## config.mk

```make
export PLATFORM = ihp-sg13g2
export DESIGN_NAME = graphic_unit_scheduler
export DESIGN_NICKNAME = d
export VERILOG_FILES = /design/src/rtl/graphic_unit_scheduler_pkg.sv /design/src/rtl/graphic_unit_scheduler_wr_mux.sv /design/src/rtl/graphic_unit_scheduler.sv
export SDC_FILE = /design/constraint.sdc
export NUM_CORES = 1
export LEC_CHECK = 0
export ABC_AREA = 0
export BUFFER_PORTS_ARGS = -buffer_cell sg13g2_buf_4
export CAP_MARGIN = 10
export CORE_MARGIN = 24
export CORE_UTILIZATION = 56
export CTS_BUF_LIST = sg13g2_buf_2
export DETAILED_ROUTE_END_ITERATION = 10
export MAX_ROUTING_LAYER = Metal4
export PLACE_DENSITY = 0.88
export SETUP_SLACK_MARGIN = 0.3
export SLEW_MARGIN = 20
export SYNTH_ARGS = -nofsm -noshare
export SYNTH_HDL_FRONTEND = slang
export SYNTH_SLANG_ARGS = --single-unit
export TNS_END_PERCENT = 1
```

## constraint.sdc

```tcl
create_clock -name clk -period 4.1 [get_ports clk]
set_input_delay 0.205 -clock clk [delete_from_list [all_inputs] [get_ports clk]]
set_output_delay 0.205 -clock clk [all_outputs]
set_load 0.02 [all_outputs]
```

## src/rtl/graphic_unit_scheduler_pkg.sv

```systemverilog
// Shared types for the graphic unit scheduler: sequencer states, pixel/coordinate widths, RGB565 packing.
package graphic_unit_scheduler_pkg;

  localparam int COLOR_W = 16;
  localparam int COORD_W = 12;

  typedef enum logic [2:0] {
    ST_IDLE,
    ST_SELECT,
    ST_LAUNCH,
    ST_WAIT,
    ST_LINE_END,
    ST_WAIT_ACK
  } state_t;

  function automatic logic [COLOR_W-1:0] rgb565(input logic [4:0] r, input logic [5:0] g,
                                                input logic [4:0] b);
    return {r, g, b};
  endfunction

endpackage

```

## src/rtl/graphic_unit_scheduler_wr_mux.sv

```systemverilog
// Forwards the selected unit's pixel write to the line buffer, clipped to LINE_W.
// Registered, 1-cycle latency; no backpressure, unselected or disabled writes are dropped.
module graphic_unit_scheduler_wr_mux
  import graphic_unit_scheduler_pkg::*;
#(
  parameter int N_UNITS = 4,
  parameter int LINE_W  = 320,
  parameter int SEL_W   = 3
) (
  input  logic                       clk,
  input  logic                       reset,
  input  logic                       en,
  input  logic [SEL_W-1:0]           sel,
  input  logic [N_UNITS-1:0]         unit_wr,
  input  logic [COORD_W*N_UNITS-1:0] unit_dx,
  input  logic [COLOR_W*N_UNITS-1:0] unit_data,
  output logic                       lb_wr,
  output logic [COORD_W-1:0]         lb_addr,
  output logic [COLOR_W-1:0]         lb_data
);

  logic               wr_sel;
  logic [COORD_W-1:0] dx_sel;
  logic [COLOR_W-1:0] data_sel;
  logic               wr_ok;

  always_comb begin
    wr_sel   = 1'b0;
    dx_sel   = '0;
    data_sel = '0;
    for (int i = 0; i < N_UNITS; i++) begin
      if (sel == SEL_W'(i)) begin
        wr_sel   = unit_wr[i];
        dx_sel   = unit_dx[COORD_W*i +: COORD_W];
        data_sel = unit_data[COLOR_W*i +: COLOR_W];
      end
    end
  end

  assign wr_ok = en && wr_sel && (dx_sel < COORD_W'(LINE_W));

  always_ff @(posedge clk) begin
    if (reset) begin
      lb_wr   <= 1'b0;
      lb_addr <= '0;
      lb_data <= '0;
    end else begin
      lb_wr <= wr_ok;
      if (wr_ok) begin
        lb_addr <= dx_sel;
        lb_data <= data_sel;
      end
    end
  end

endmodule

```

## src/rtl/graphic_unit_scheduler.sv

```systemverilog
// Per-scanline sequencer: starts enabled units in index order, waits for done or watchdog, then
// handshakes the finished line with the display; the write path adds 1 cycle and never stalls units.
module graphic_unit_scheduler
  import graphic_unit_scheduler_pkg::*;
#(
  parameter int N_UNITS = 4,
  parameter int LINES   = 240,
  parameter int LINE_W  = 320,
  parameter int TIMEOUT = 1024
) (
  input  logic                       clk,
  input  logic                       reset,
  input  logic                       frame_start,
  input  logic [N_UNITS-1:0]         unit_en,
  output logic [N_UNITS-1:0]         unit_start,
  input  logic [N_UNITS-1:0]         unit_done,
  input  logic [N_UNITS-1:0]         unit_wr,
  input  logic [COORD_W*N_UNITS-1:0] unit_dx,
  input  logic [COLOR_W*N_UNITS-1:0] unit_data,
  output logic [COORD_W-1:0]         dy,
  output logic                       lb_wr,
  output logic [COORD_W-1:0]         lb_addr,
  output logic [COLOR_W-1:0]         lb_data,
  output logic                       line_ready,
  input  logic                       line_ack,
  output logic                       busy,
  output logic                       frame_done,
  output logic [N_UNITS-1:0]         timeout_err
);

  // cur needs one extra bit to express "past the last unit"
  localparam int CUR_W = $clog2(N_UNITS) + 1;
  localparam int WD_W  = $clog2(TIMEOUT) + 1;

  state_t               state, state_n;
  logic [CUR_W-1:0]     cur, cur_n, pick;
  logic [COORD_W-1:0]   dy_n;
  logic [N_UNITS-1:0]   mask, mask_n, terr_n;
  logic [WD_W-1:0]      wd, wd_n;
  logic                 fdone_n, found, done_cur;

  always_comb begin
    found    = 1'b0;
    pick     = cur;
    done_cur = 1'b0;
    for (int i = N_UNITS - 1; i >= 0; i--) begin
      if (mask[i] && (CUR_W'(i) >= cur)) begin
        found = 1'b1;
        pick  = CUR_W'(i);
      end
    end
    for (int i = 0; i < N_UNITS; i++) begin
      if (cur == CUR_W'(i)) done_cur = unit_done[i];
    end
  end

  always_comb begin
    state_n    = state;
    cur_n      = cur;
    dy_n       = dy;
    mask_n     = mask;
    terr_n     = timeout_err;
    wd_n       = wd;
    fdone_n    = 1'b0;
    unit_start = '0;
    case (state)
      ST_IDLE: begin
        if (frame_start) begin
          mask_n  = unit_en;
          terr_n  = '0;
          dy_n    = '0;
          cur_n   = '0;
          state_n = ST_SELECT;
        end
      end
      ST_SELECT: begin
        if (found) begin
          cur_n   = pick;
          state_n = ST_LAUNCH;
        end else begin
          state_n = ST_LINE_END;
        end
      end
      ST_LAUNCH: begin
        for (int i = 0; i < N_UNITS; i++) unit_start[i] = (cur == CUR_W'(i));
        wd_n    = '0;
        state_n = ST_WAIT;
      end
      ST_WAIT: begin
        if (done_cur) begin
          cur_n   = cur + CUR_W'(1);
          state_n = ST_SELECT;
        end else if (wd == WD_W'(TIMEOUT - 1)) begin
          for (int i = 0; i < N_UNITS; i++) begin
            if (cur == CUR_W'(i)) terr_n[i] = 1'b1;
          end
          cur_n   = cur + CUR_W'(1);
          state_n = ST_SELECT;
        end else if (wd != '1) begin
          wd_n = wd + WD_W'(1);
        end
      end
      ST_LINE_END: state_n = ST_WAIT_ACK;
      ST_WAIT_ACK: begin
        if (line_ack) begin
          if (dy == COORD_W'(LINES - 1)) begin
            fdone_n = 1'b1;
            state_n = ST_IDLE;
          end else begin
            dy_n    = dy + COORD_W'(1);
            cur_n   = '0;
            state_n = ST_SELECT;
          end
        end
      end
      default: state_n = ST_IDLE;
    endcase
  end

  always_ff @(posedge clk) begin
    if (reset) begin
      state       <= ST_IDLE;
      cur         <= '0;
      dy          <= '0;
      mask        <= '0;
      wd          <= '0;
      timeout_err <= '0;
      frame_done  <= 1'b0;
    end else begin
      state       <= state_n;
      cur         <= cur_n;
      dy          <= dy_n;
      mask        <= mask_n;
      wd          <= wd_n;
      timeout_err <= terr_n;
      frame_done  <= fdone_n;
    end
  end

  assign busy       = (state != ST_IDLE);
  assign line_ready = (state == ST_WAIT_ACK);

  graphic_unit_scheduler_wr_mux #(
    .N_UNITS(N_UNITS),
    .LINE_W (LINE_W),
    .SEL_W  (CUR_W)
  ) u_wr_mux (
    .clk      (clk),
    .reset    (reset),
    .en       (state == ST_WAIT),
    .sel      (cur),
    .unit_wr  (unit_wr),
    .unit_dx  (unit_dx),
    .unit_data(unit_data),
    .lb_wr    (lb_wr),
    .lb_addr  (lb_addr),
    .lb_data  (lb_data)
  );

endmodule

```

=== Word level (Yosys, flattened, before mapping) ===
Cells that the tools add are included.

* Word-level logic and storage cells: 127
* Register bits: 67
* Input bits: 128
* Output and inout bits: 52

* Mux-type cells: 56
* Equality and inequality tests: 25
* Bitwise logic cells: 2
* Add/sub/neg operators: 3
* Order comparisons: 5
* Reduce and logical (&&, ||, !) cells: 23

{| class="wikitable"
|+ Operators by type and width
! operator !! count
|-
| 12-bit 2-to-1 mux || 7
|-
| 16-bit 2-to-1 mux || 4
|-
| 3-bit 2-to-1 mux || 15
|-
| 11-bit 2-to-1 mux || 3
|-
| 12-bit one-hot mux with 2 select lines || 1
|-
| 2-bit != test, second input constant || 11
|-
| 11-bit one-hot mux with 2 select lines || 1
|-
| 5-bit AND reduction || 4
|-
| 1-bit 2-to-1 mux || 18
|-
| 3-bit one-hot mux with 6 select lines || 1
|-
| 4-bit 2-to-1 mux || 4
|-
| 12-bit by 1-bit adder with 12-bit output, second input constant || 1
|-
| 12-bit by 8-bit == test with 1-bit output, second input constant || 1
|-
| 3-bit by 2-bit == test with 1-bit output, second input constant || 4
|-
| 12-bit by 9-bit < comparator with 1-bit output, second input constant || 1
|-
| 3-bit one-hot mux with 4 select lines || 1
|-
| 11-bit by 1-bit adder with 11-bit output, second input constant || 1
|-
| 11-bit by 10-bit == test with 1-bit output, second input constant || 1
|-
| 11-bit != test, second input constant || 1
|-
| 4-bit one-hot mux with 2 select lines || 1
|-
| 4-bit AND reduction || 2
|-
| 7-bit AND reduction || 1
|-
| 3-bit by 1-bit == test with 1-bit output, second input constant || 2
|-
| 3-bit == test, second input constant || 2
|-
| other kinds (15) || 26
|}

=== Depth between registers and ports, before layout ===
Gate-level depths: netlist of the first run.

* Word-level depth: 8
* Depth in mapped cells: 10
* Depth with buffers taken out: 6

=== Hierarchy ===
Synthesis of the first run repeated with hierarchy kept, for this count alone.

* Cells, all modules: 443
* Area total of the unflattened synthesis: 7,667.2 um2

{| class="wikitable"
|+ Modules (own cells, without submodules)
! module !! instances !! seq. area each (um2) !! cells each !! area each (um2)
|-
| graphic_unit_scheduler || 1 || 1,861.6 || 261 || 4,009.4
|-
| graphic_unit_scheduler_wr_mux || 1 || 1,420.7 || 182 || 3,657.8
|}

=== Least setup slack after synthesis of the first run ===
Ideal clock, no wire load.

* Path type: register -> register
* Start: register cur[2]
* End: register u_wr_mux.lb_data[5]
* Required time: 3.974 ns
* Period minus slack after synthesis: 1.286 ns
* Setup slack: 2.814 ns
* Data arrival time: 1.161 ns
* Cell stages (with the launch flop): 11
* Setup time: 0.126 ns
* Path buffers: 4
* Path through: dfrbpq_1 -> buf_16 -> or2_1 -> buf_2 -> a21oi_1 -> or4_1 -> nor4_2 -> buf_8 -> buf_8 -> and3_1 -> nor3_1

* Longest elaborated chain between the ends: 7
* Elaborated cells between the ends (all ways): 19
* Those cells by class: order compare: 1; eq/ne: 3; mux: 12; reduce/logical: 3

{| class="wikitable"
|+ RTL lines
! element !! RTL line !! RTL
|-
| start, declared || graphic_unit_scheduler.sv:36 || <nowiki>logic [CUR_W-1:0] cur, cur_n, pick;</nowiki>
|-
| start signal, assigned || graphic_unit_scheduler.sv:131 || <nowiki>cur <= cur_n;</nowiki>
|-
| 3-bit logical NOT || graphic_unit_scheduler_wr_mux.sv:32 || <nowiki>if (sel == SEL_W'(i)) begin</nowiki>
|-
| 12-bit 2-to-1 mux / 1-bit 2-to-1 mux (equally long branches) (4 in series) || graphic_unit_scheduler_wr_mux.sv:32 ||
|-
| 12-bit by 9-bit < comparator with 1-bit output / 1-bit logical AND (equally long branches) || graphic_unit_scheduler_wr_mux.sv:40 || <nowiki>assign wr_ok = en && wr_sel && (dx_sel < COORD_W'(LINE_W));</nowiki>
|-
| 1-bit logical AND || graphic_unit_scheduler_wr_mux.sv:40 ||
|-
| end signal, assigned || graphic_unit_scheduler_wr_mux.sv:51 || <nowiki>lb_data <= data_sel;</nowiki>
|-
| end, declared || graphic_unit_scheduler_wr_mux.sv:19 || <nowiki>output logic [COLOR_W-1:0] lb_data</nowiki>
|}

Several ways; a longest one is shown, not always the timed one.
A chain may end at the register's enable or synchronous reset.

=== Final worst setup path of the first run ===
* Start: register cur[0]
* End: register u_wr_mux.lb_addr[5]

* Longest elaborated chain between the ends: 7
* Elaborated cells between the ends (all ways): 15
* Those cells by class: order compare: 1; eq/ne: 3; mux: 8; reduce/logical: 3

{| class="wikitable"
|+ RTL lines
! element !! RTL line !! RTL
|-
| 3-bit logical NOT || graphic_unit_scheduler_wr_mux.sv:32 ||
|-
| 12-bit 2-to-1 mux / 1-bit 2-to-1 mux (equally long branches) (4 in series) || graphic_unit_scheduler_wr_mux.sv:32 ||
|-
| 12-bit by 9-bit < comparator with 1-bit output / 1-bit logical AND (equally long branches) || graphic_unit_scheduler_wr_mux.sv:40 ||
|-
| 1-bit logical AND || graphic_unit_scheduler_wr_mux.sv:40 ||
|-
| end signal, assigned || graphic_unit_scheduler_wr_mux.sv:50 || <nowiki>lb_addr <= dx_sel;</nowiki>
|-
| end, declared || graphic_unit_scheduler_wr_mux.sv:18 || <nowiki>output logic [COORD_W-1:0] lb_addr,</nowiki>
|}

Several ways; a longest one is shown, not always the timed one.

==> results.txt, run 1 <==
The net switching power of the design is 0.443 mW. The average instance in the mapped netlist occupies 16.8 um^2. The final-report max-slew violation count was 0. After clock tree synthesis, the clock-pin slew on the worst setup and hold paths is 0.07 ns. The global-route usage over all layers is 14.1%.

The area of the multi-input gates is 0.00362 mm^2. The mean routed wirelength per cell came out at 28.3 um. The H-tree generated during clock tree synthesis spans 4 levels. The transition time at the pin with the least slew margin came out at 0.392 ns. The portion of the post-synthesis area used by sequential elements is 43.2%. The remaining number of nets flagged by the antenna check after routing came out at 0. The category of the most critical setup path is flip-flop to flip-flop.

The max-capacitance violation count came out at 0. The clock network is responsible for 14.6% of the overall power. The number of synthesized register bits came out at 67.

The flow ran to the end, but the final reports show violations. The total number of tap cells came out at 0. The post-detailed-route DRC marker count came out at 0.

Relative to the synthesized area, the layout overhead comes to 38.7%. Clock tree synthesis found a total of 67 sinks. The clock arrives with 0.0159 ns of skew.

TritonCTS built the clock tree. The arrival time of data at the critical path endpoint is 2.35 ns. The proportion of total power due to net switching is 25.8%. The worst pin sits at a relative slew slack of 84.4%. The number of buffers inserted during clock tree synthesis came out at 17.

The worst-case vdd ir drop came out at 0.00455 V. The sum of negative setup slack came out at 0 ns. Cell internal power was estimated by the tool at 1.27 mW. Hold repair after CTS inserted 0 buffers.

Registers are responsible for 54.1% of the overall power. Setup repair after global routing left no endpoint under its margin. The final setup violation count is 0.

The post-placement setup slack is 2.01 ns. Among all flip-flop cells after synthesis, the most frequent one is sg13g2_dfrbpq_1. Measured along the y axis, the die boundary spans 165 um. The final hold violation count came to 0. The standard cell area after detailed placement came out at 0.0103 mm^2. The summed instance area of the synthesized netlist came out at 0.00760 mm^2. Counting the fill cells in the layout gives 557. The standard-cell row count came out at 30. After routing the design area is 0.0105 mm^2. The largest driver fanout on the critical path is 8. The worst setup path is launched from a flip-flop. The wire length after detailed routing came out at 20,600 um. The congestion estimate from routability-driven global placement came to 0.759.

The count of warnings emitted by yosys came out at 1. The final critical path time including I/O delays and setup came out at 2.16 ns. The checks that failed: max-fanout violations.

The via count of the first global-routing pass came out at 4,251. The total power draw is 1.72 mW. The total core area is 0.0132 mm^2.

The number of optimization iterations in the first detailed-route pass came out at 5. The cell area power density is 163 mW/mm^2. The number of antenna violations at the first check in global routing came to 0. The storage element area is 0.00328 mm^2.

The leakage power is 240 nW. For this configuration, the core starts out at a cell density of 57.7%. The top cell type by area accounts for 43.2% of the synthesized area. Sorting the synthesized cells by area gives the leading types as sg13g2_dfrbpq_1 43%, sg13g2_mux4_1 6.0%, sg13g2_a21oi_1 4.8%, sg13g2_nor2_1 4.5%, sg13g2_a22oi_1 4.4%.

Gates resized during post-CTS repair numbered 0. The count of pins on the block boundary is 180. The number of nets in the layout came out at 844.

The average vias per placed instance is 5.79. Detailed routing inserted a total of 4,211 vias. Once detailed placement completed, the half-perimeter wirelength came to 17,700 um. The post-layout worst setup margin came out at 1.94 ns. Synthesis produced a netlist whose cell count is 452. The first global-routing pass estimated 30,500 um of wire. In this run the clock root is driven by a sg13g2_buf_2. The DRC violation total after the first TritonRoute iteration is 297. Static timing analysis puts the maximum clock frequency at 464 MHz. The die boundary width came out at 165 um. The combinational share of power is 31.3%. The pin count of the biggest net entering global routing is 17.

For the worst-skew pair, the clock arrives at the later sink with an insertion delay of 0.33 ns. The data required time at the worst endpoint came out at 4.29 ns. The part of the cycle the worst path needs came out at 52.6%.

The overflow left after global routing came out at 0. The count of antenna diodes in the layout came out at 0. Once the clock tree was built, the setup fixing pass inserted 0 buffers.

The fraction of layout cells with a size suffix above 1 came out at 28.7%. Once layout is complete, the utilization of the core stands at 80.0%. The number of max-fanout violations in the final report is 1.

The buffer levels on the longest clock path is 2. Of all cell types, the one taking the most synthesized area is sg13g2_dfrbpq_1. The count of distinct cell types in the synthesized netlist is 39. The area of the die is 0.0271 mm^2.

The number of buffers inserted by port buffering is 179. The min-delay analysis places its worst path in the category input pin to flip-flop. The worst setup path is captured at a flip-flop.
[final timing paths]
kind | start | to | slack [ns] | depth (start not counted)
worst max-delay path | cur[0] | u_wr_mux.lb_addr[5] | 1.94 | 11
worst min-delay path | unit_en[0] | mask[0] | 0.05 | 3
worst max register to register | cur[0] | u_wr_mux.lb_addr[5] | 1.94 | 11
worst min register to register | u_wr_mux.lb_addr[9] | u_wr_mux.lb_addr[9] | 0.28 | 1
[critical path, stage by stage, from the launching register on]
cell and delay, ns:
sg13g2_dfrbpq_1 0.25, sg13g2_buf_1 0.22, sg13g2_or2_1 0.17, sg13g2_a21oi_1 0.05
sg13g2_or4_1 0.24, sg13g2_nor4_2 0.22, sg13g2_buf_1 0.21, sg13g2_buf_1 0.16
sg13g2_buf_1 0.16, sg13g2_buf_1 0.18, sg13g2_nor2_1 0.07, sg13g2_nor3_1 0.10
[layout make-up]
| type | instances | area share, % |
|---|---|---|
| inverter | 11 | 0.568 |
| clock inverter | 13 | 0.671 |
| clock buffer | 17 | 1.46 |
| sequential | 67 | 31.1 |
| tie | 67 | 4.61 |
| multi-input combinational | 335 | 34.3 |
| timing repair buffer | 217 | 27.3 |
[kinds of logic after synthesis]
family / count (synthesis) / synth area share [%]
muxes: 13 / 6.25
buffers and inverters: 49 / 9.17
other: 1 / 0.0955
and+or+nand+nor: 213 / 26.1
AOI/OAI and AO/OA: 97 / 12.9
DFF: 67 / 43.2
xor gates and xnor gates: 12 / 2.29
[Yosys cell counts (all sizes together) (2+ instances only)]
master and n:
nand3 20, and4 4, a221oi 4, nor3 30, a21oi 41, xor2 12, o21ai 17, inv 11
nand2b 18, a21o 4, and2 16, mux4 12, nor4 7, nand2 24, nor2 50, buf 38
nand3b 2, nand4 7, a22oi 31, and3 18, nor2b 13, dfrbpq 67, or2 2
[flip-flops by register name, indices dropped and copies added (netlist names)]
name,count
u_wr_mux.lb_data,16
cur,3
dy,12
wd,11
u_wr_mux.lb_addr,12
state,3
timeout_err,4
mask,4
frame_done,1
u_wr_mux.lb_wr,1
[power by group through the flow]
stage	registers, mW	logic [mW]	clock network [mW]
global placement	0.943	0.518	0
finish	0.928	0.538	0.250
global route	0.928	0.580	0.284
CTS	0.927	0.531	0.258
detailed placement	0.944	0.527	0
floorplan	0.939	0.429	0
[stage by stage]
step                hold slack (ns)  std cells
floorplan                     0.254        518
global placement              0.269        697
CTS                          0.0248        727
global route                0.00333        727
finish                       0.0491        727
detailed placement            0.269        697
[placed cells by master, fill, tap and decap left out, drive strengths merged, types with 2 or more instances in the layout]
| master | n |
|---|---|
| nor2 | 50 |
| a21oi | 41 |
| nand4 | 7 |
| a22oi | 31 |
| nand3 | 20 |
| a221oi | 4 |
| nand3b | 2 |
| nand2b | 18 |
| mux4 | 12 |
| nor3 | 30 |
| o21ai | 17 |
| and3 | 18 |
| inv | 24 |
| or2 | 2 |
| tiehi | 67 |
| nand2 | 24 |
| a21o | 4 |
| dfrbpq | 67 |
| and4 | 4 |
| buf | 234 |
| and2 | 16 |
| nor4 | 7 |
| nor2b | 13 |
| xor2 | 12 |
[per-layer routing]
layer   up-vias  wire length [um]  global-route usage (%)
Metal5        -                 0                       -
Metal1     2150                 -                       -
Metal4        0               825                       0
Metal2     1925             11000                    26.9
Metal3      136              8720                    15.0
(Power assumes the default switching activity.)
==> inputs of run 2 (changes only) <==
ABC_AREA = 1   (was 0)
CORE_UTILIZATION = 51   (was 56)
PLACE_DENSITY = 0.83   (was 0.88)
clock period = 2.21 ns   (was 4.1 ns; I/O delays follow)
==> run 2 against run 1 <==
Effect of this change: the flow still finishes with violations (max-fanout violations); count of clock-buffer cells in the layout unchanged; register-to-register slack worse by 1.5 ns; die area down 0.48%; worst setup slack worse by 1.5 ns; design area down 1.7%; core utilization down 1.0 points; global-route usage down 0.18 points; highest routed layer unchanged.
==> results.txt, run 2 <==
The count of antenna diodes in the layout is 0 (unchanged). The die boundary height came out at 164 um (-0.24%). The worst-case vdd ir drop came out at 0.00591 V (+30%). The global-route usage over all layers was 13.9% (-0.18 points).

The die boundary width is 164 um (-0.24%). STA classifies the critical path startpoint as a flip-flop. The largest driver fanout on the critical path is 8 (unchanged). The clock skew was 0.00918 ns (-0.00668 ns). The sum of net half-perimeters after detailed placement is 17,600 um (-0.55%).

The share of the synthesized area in the top cell type is 47.7% (+4.6 points). The number of levels in the clock H-tree is 4 (unchanged). The pin count of the biggest net entering global routing came out at 17 (unchanged). The cell chosen for the clock root is sg13g2_buf_2.

The critical path's largest stage delay is 0.23 ns (-0.02 ns). The clock slew at the register clock pins of the worst setup and hold paths is 0.06 ns (about the same). The arrival time of data at the critical path endpoint came out at 1.95 ns (-0.40 ns). The flip-flop count of the largest register after layout is 16 (unchanged). The number of buffers inserted by port buffering is 179 (unchanged). The routed via count came out at 4,282 (+1.7%).

The TritonCTS clock tree is done. The most area-hungry cell type in the Yosys netlist is sg13g2_dfrbpq_1. In the layout the commonest cells are 179 x sg13g2_buf_4, 81 x sg13g2_inv_1, 67 x sg13g2_dfrbpq_1, 67 x sg13g2_tiehi, 58 x sg13g2_nand2_1. The transition time at the pin with the least slew margin is 0.268 ns (-0.124 ns).

The utilization of the core after routing was 79.0% (-1.0 points). The number of antenna violations at the first check in global routing is 0 (unchanged). The remaining number of nets flagged by the antenna check after routing is 0 (unchanged). The max-capacitance violation count is 0 (unchanged). The count of pins on the block boundary came out at 180 (unchanged). The post-detailed-route DRC marker count is 0 (unchanged). More flip-flops sit in one register than any other, and that register is u_wr_mux.lb_data. The final critical path time including I/O delays and setup was 1.76 ns (-0.400 ns). The number of synthesized register bits is 67 (unchanged). The highest attainable clock frequency is 569 MHz (+23%). The effective utilization at floorplan was 52.4% (-5.3 points). The buffer levels on the longest clock path was 2 (unchanged). The leakage power came out at 246 nW (+2.6%).

The clock latency on the worst-skew pair is 0.32 ns (about the same). The Metal3 track demand over resource in global routing came to 16.2% (+1.2 points). The buffers plus inverters on the worst setup path came out at 5 (unchanged). The global routing stage identified its most utilized layer as Metal2. The number of max-fanout violations in the final report is 1 (unchanged). The wire length after detailed routing is 20,400 um (-0.75%). By count the netlist is led by 68 x sg13g2_inv_1, 67 x sg13g2_dfrbpq_1, 59 x sg13g2_nand2_1, 57 x sg13g2_a21oi_1, 51 x sg13g2_a22oi_1. The number of sinks on the clock net is 67 (unchanged). The part of the cycle the worst path needs is 79.5% (+27 points). The number of nets in the layout was 904 (+7.1%). The final weighted congestion in routability-driven placement is 0.781 (+3.0%). The DRC violation total after the first TritonRoute iteration came out at 277 (-6.7%). The average vias per placed instance is 5.44 (-6.1%). The total core area came out at 0.0131 mm^2 (-0.41%).

The Metal2 track demand over resource in global routing was 24.7% (-2.2 points). The most common cell after layout, fill and taps aside is sg13g2_buf_4. The most used flip-flop cell after synthesis is sg13g2_dfrbpq_1. The signal on the critical path passes through inv_1 > nand2_1 > inv_1 > buf_1 > a22oi_1 > nand2_1 > o21ai_1 > nand2_2 > buf_1 > buf_1 > o21ai_1 > a21oi_1. The synthesized area divided by synthesized cell count is 14.0 um^2 (-17%).

The checks that failed: max-fanout violations. The first-pass GRT wire length came out at 29,700 um (-2.5%). The final setup violation count was 0 (unchanged).

The area of the die came out at 0.0269 mm^2 (-0.48%). The number of optimization iterations in the first detailed-route pass is 4 (-1). The most prevalent standard cell on the critical path is sg13g2_buf_1. The total number of tap cells came out at 0 (unchanged). The relative area change from synthesis to final layout came out at 50.8%.

The via count of the first global-routing pass came out at 4,213 (-0.89%). The portion of the post-synthesis area used by sequential elements came to 47.7% (+4.6 points). In the final layout, the registers with the most flip-flops are u_wr_mux.lb_data x16, dy x12, u_wr_mux.lb_addr x12.

By area the synthesized netlist is led by sg13g2_dfrbpq_1 48%, sg13g2_a22oi_1 8.0%, sg13g2_a21oi_1 7.5%, sg13g2_nand2_1 6.2%, sg13g2_o21ai_1 5.5%. Setup repair after global routing left no endpoint under its margin. The Metal4 usage in global routing came out at 0.0340% (+0.034 points). The count of distinct cell types in the synthesized netlist came to 27 (-31%).

The mean routed wirelength per cell came out at 25.9 um (-8.3%). The cell area power density is 342 mW/mm^2 (+110%). The run finished, with violations left. The final-report max-slew violation count is 0 (unchanged). The critical path is of the flip-flop to flip-flop type. The worst-path cell with the longest stage delay is sg13g2_dfrbpq_1. The path class of the lowest-slack min-delay path is input pin to flip-flop.

The data required time at the worst endpoint came out at 2.41 ns (-1.88 ns). The relative slew slack is 89.3% (+4.9 points). The final hold violation count came out at 0 (unchanged).

The count of warnings emitted by yosys is 1 (unchanged). The sum of negative setup slack is 0 ns (unchanged). The summed instance area of the synthesized netlist came out at 0.00688 mm^2 (-9.5%).

The overflow left after global routing is 0 (unchanged). The standard-cell row count is 30 (unchanged). The number of buffers inserted during clock tree synthesis is 17 (unchanged). The fraction of layout cells with a size suffix above 1 came to 27.2% (-1.6 points). The synthesized instance count came out at 491 (+8.6%). The type of element capturing the critical path is a flip-flop. The most common cell in the synthesized netlist is sg13g2_inv_1. The cell family contributing the most delay on the critical path is buffers and inverters.
-- run 2: cell types whose count changed in the layout (fill, tap and decap cells not counted), moves of 13 or more --
cell             delta
sg13g2_inv_1       +57
sg13g2_nand2_1     +36
sg13g2_o21ai_1     +25
sg13g2_a22oi_1     +20
sg13g2_a21oi_1     +17
sg13g2_and2_1      -16
sg13g2_nand2b_1    -16
sg13g2_and3_1      -13
-- run 2: routing by layer --
layer   wire length (um)  up-vias
Metal5                 0        -
Metal4               635        0
Metal3              9560      122
Metal2             10200     1925
Metal1                 -     2235
-- run 2: power by group --
group	switching (mW)	internal, mW	total (mW)
Clock	0.289	0.167	0.456
Sequential	0.0561	1.78	1.84
Combinational	0.750	0.501	1.25
-- run 2: what timing repair did --
item,4_1_cts,5_1_grt
setup buffers,0,0
endpoints found under the hold margin,5,1
setup endpoints to repair,1,15
hold buffers,5,1
resized for setup,1,3
-- run 2: logic make-up (layout without fill, tap and decap cells) --
group	count (synthesis)	in the layout	synth area share, %
simple gates	174	174	21.5
compound gates	152	152	21.5
other cells	1	67	0.106
buf+inv	96	326	8.92
xor+xnor	1	1	0.211
flops	67	67	47.7
-- run 2: path summary, 6_finish.rpt --
kind	start	to	slack [ns]	depth (start not counted)
worst max-delay path	cur[0]	u_wr_mux.lb_data[9]	0.45	12
worst min register to register	wd[10]	wd[10]	0.29	2
worst min-delay path	frame_start	state[0]	0.09	4
worst max register to register	cur[0]	u_wr_mux.lb_data[9]	0.45	12
-- run 2: final cells by class --
cell class	count	area, um^2
flip-flops and latches	67	3280
repair buffers	227	3000
multi-input cells	327	2990
fillers	595	2750
tie cells	67	486
inverters	69	377
clock buffers	17	154
clock inverters	13	70.8
-- run 2: tightest hold or removal path, cell delays in order --
cell and delay, ns:
sg13g2_buf_4 0.06, sg13g2_inv_1 0.04, sg13g2_nand2_1 0.07, sg13g2_and3_1 0.10
-- run 2: per-stage QoR --
| stage | instance area [um^2] | cells | power (mW) | worst slack [ns] | hold slack (ns) |
|---|---|---|---|---|---|
| finish | 10400 | 787 | 3.54 | 0.453 | 0.0943 |
| global placement | 10000 | 751 | 3.04 | 0.552 | 0.270 |
| CTS | 10300 | 786 | 3.52 | 0.402 | 0.0256 |
| detailed placement | 10000 | 751 | 3.07 | 0.345 | 0.275 |
| floorplan | 7360 | 557 | 2.64 | 0.921 | 0.210 |
| global route | 10400 | 787 | 3.74 | 0.310 | 0.0584 |
==> inputs of run 3 (changes only) <==
CORE_UTILIZATION = 46   (was 51)
PLACE_DENSITY = 0.79   (was 0.83)
clock period = 1.42 ns   (was 2.21 ns; I/O delays follow)
==> run 3 against run 2 <==
Effect of this change: the flow finishes with violations (max-fanout violations, negative setup slack); wire length grew 3.4%; design area increased by 4.9%; hold slack got worse by 0.038 ns; count of clock-buffer cells in the layout did not move; first-iteration DRC count increased by 34%; clock skew rose by 0.011 ns; worst setup slack lost 0.48 ns; core utilization down 2.9 points; die area increased by 7.6%.
==> results.txt, run 3 (same netlist as run 2, synthesis figures left out) <==
The arrival time of data at the critical path endpoint is 1.66 ns (-0.29 ns). The number of nets in the layout was 938 (+3.8%). The number of optimization iterations in the first detailed-route pass was 4 (unchanged). The number of levels in the clock H-tree came out at 4 (unchanged). The pin count of the biggest net entering global routing came out at 17 (unchanged). u_wr_mux.lb_data holds more flip-flops than any other register. The die boundary width is 170 um (+3.7%). The DRC violation total after the first TritonRoute iteration is 370 (+34%).

The standard-cell row count is 31 (+3.3%). The post-layout worst setup margin is -0.0297 ns (-0.482 ns). The mean routed wirelength per cell was 25.7 um (-0.86%).

STA classifies the critical path startpoint as a flip-flop. The post-detailed-route DRC marker count is 0 (unchanged). The relative slew slack is 92.4% (+3.1 points). The final setup violation count is 7 (+7). The run finished, with violations left.

The leakage power is 295 nW (+20%). The largest driver fanout on the critical path is 8 (unchanged). The final hold violation count was 0 (unchanged). The first-pass GRT wire length is 31,200 um (+5.2%).

The utilization of the core after routing is 76.1% (-2.9 points). The register-to-register path setup slack is -0.03 ns (-0.48 ns). The fraction of layout cells with a size suffix above 1 came out at 33.0% (+5.8 points). Relative to the synthesized area, the layout overhead comes to 58.2%. The checks that failed: max-fanout violations, negative setup slack. The part of the cycle the worst path needs came out at 102% (+23 points).

In this run the clock root is driven by a sg13g2_buf_2. By startpoint and endpoint, the worst setup path is classified as flip-flop to flip-flop. The type of element capturing the critical path is a flip-flop. The total Metal4 wirelength after detailed routing came out at 478 um (-25%). The number of buffers inserted during clock tree synthesis is 17 (unchanged). The clock skew came out at 0.0200 ns (+0.0109 ns). The sum of negative setup slack came out at -0.0821 ns (-0.0821 ns). The sum of net half-perimeters after detailed placement came to 17,800 um (+1.1%).

The total number of tap cells is 0 (unchanged). The clock latency on the worst-skew pair was 0.33 ns (about the same). The buffer levels on the longest clock path came out at 2 (unchanged). The effective utilization at floorplan came out at 48.1% (-4.3 points). The remaining number of nets flagged by the antenna check after routing is 0 (unchanged). The largest registers in the layout are u_wr_mux.lb_data x16, dy x12, u_wr_mux.lb_addr x12.

The flip-flop count of the largest register after layout was 16 (unchanged). The number of sinks on the clock net came out at 67 (unchanged). The routed via count came to 4,442 (+3.7%). The number of buffers inserted by port buffering is 179 (unchanged). The count of antenna diodes in the layout came to 0 (unchanged).

The worst-case vdd ir drop came to 0.00965 V (+63%). The number of antenna violations at the first check in global routing is 0 (unchanged). The TritonCTS clock tree is done.

The library cell used most frequently in the layout, excluding fill and tap cells, is sg13g2_buf_4. The global-route usage over all layers was 13.3% (-0.55 points). The routed length on Metal3 is 9660 um (+1.0%). Signal routing reaches up to Metal4. The count of pins on the block boundary came out at 180 (unchanged). The area of the die came out at 0.0290 mm^2 (+7.6%).

The cell area power density came to 531 mW/mm^2 (+55%). The data required time at the worst endpoint came to 1.63 ns (-0.78 ns). The final weighted congestion in routability-driven placement is 0.827 (+5.8%).

The max-capacitance violation count is 0 (unchanged). The average vias per placed instance is 5.41 (-0.56%). The wire length after detailed routing is 21,100 um (+3.4%). The number of standard cells in the layout, taps in and fillers out came out at 821 (+4.3%). The final-report max-slew violation count was 0 (unchanged).

The die boundary height is 170 um (+3.7%). The path class of the lowest-slack min-delay path is input pin to flip-flop. The final critical path time including I/O delays and setup came to 1.45 ns (-0.308 ns). The total core area came out at 0.0143 mm^2 (+8.9%). The placed cell count came out at 772 (+2.8%). The library cells used most frequently in the layout, excluding fill and tap cells, are 183 x sg13g2_buf_4, 74 x sg13g2_inv_1, 67 x sg13g2_tiehi. The clock slew at the register clock pins of the worst setup and hold paths came out at 0.07 ns (about the same). The via count of the first global-routing pass is 4,541 (+7.8%). The transition time at the pin with the least slew margin came out at 0.190 ns (-0.0783 ns). The highest attainable clock frequency came to 690 MHz (+21%).

The wire length the detailed router placed on Metal2 is 11,000 um (+7.4%). Setup repair after global routing could not meet its margin everywhere. The number of max-fanout violations in the final report is 1 (unchanged). The overflow left after global routing came out at 0 (unchanged).
## run 3: repair_timing
| item | 4_1_cts | 5_1_grt |
|---|---|---|
| pin swaps | 5 | 16 |
| endpoints found under the hold margin | 7 | 0 |
| hold buffers | 6 | 0 |
| cloned | 0 | 0 |
| endpoints found under the setup margin | 68 | 72 |
| setup buffers | 8 | 5 |
| gates resized for setup | 22 | 36 |
## run 3: final timing paths
kind / from / endpoint / depth (start not counted)
setup reg to reg: cur[0] / u_wr_mux.lb_data[15] / 12
setup / recovery: cur[0] / u_wr_mux.lb_data[15] / 12
hold / removal: frame_start / mask[2] / 5
hold reg to reg: wd[10] / wd[10] / 2
## run 3: where the power goes
part | internal, mW | total (mW) | switching (mW)
Clock | 0.260 | 0.740 | 0.480
Sequential | 2.78 | 2.86 | 0.0810
Combinational | 0.922 | 2.17 | 1.25
## run 3: final cells by class
cell class              instances  area, um^2
clock buffers                  17         154
clock inverters                13        70.8
fillers                       652        3410
inverters                      69         394
multi-input cells             327        3070
flip-flops and latches         67        3300
tie cells                      67         486
repair buffers                261        3400
## run 3: routing by layer
layer / vias to the layer above / global-route usage [%]
Metal5: - / -
Metal1: 2304 / -
Metal2: 2030 / 24.1
Metal4: 0 / 0.0936
Metal3: 108 / 15.2
## run 3: worst max-delay path: stages, from the launching register on
cell and delay [ns]:
sg13g2_dfrbpq_2 0.23, sg13g2_buf_2 0.09, sg13g2_nor3_2 0.05, sg13g2_buf_2 0.10, sg13g2_buf_1 0.07, sg13g2_nand2_1 0.03
sg13g2_nand3_1 0.11, sg13g2_o21ai_1 0.16, sg13g2_nand2_2 0.12, sg13g2_buf_8 0.12, sg13g2_buf_8 0.08, sg13g2_o21ai_1 0.11
sg13g2_a21oi_1 0.05
## run 3: through the flow
| stage | setup slack [ns] | power (mW) | hold WS, ns | cell area [um^2] |
|---|---|---|---|---|
| floorplan | 0.142 | 4.11 | 0.171 | 7360 |
| global placement | -0.0619 | 4.82 | 0.223 | 10200 |
| detailed placement | -0.153 | 4.87 | 0.227 | 10200 |
| CTS | 0.0284 | 5.66 | 0.0186 | 10700 |
| global route | -0.108 | 6.09 | 0.00885 | 10900 |
| finish | -0.0297 | 5.77 | 0.0560 | 10900 |
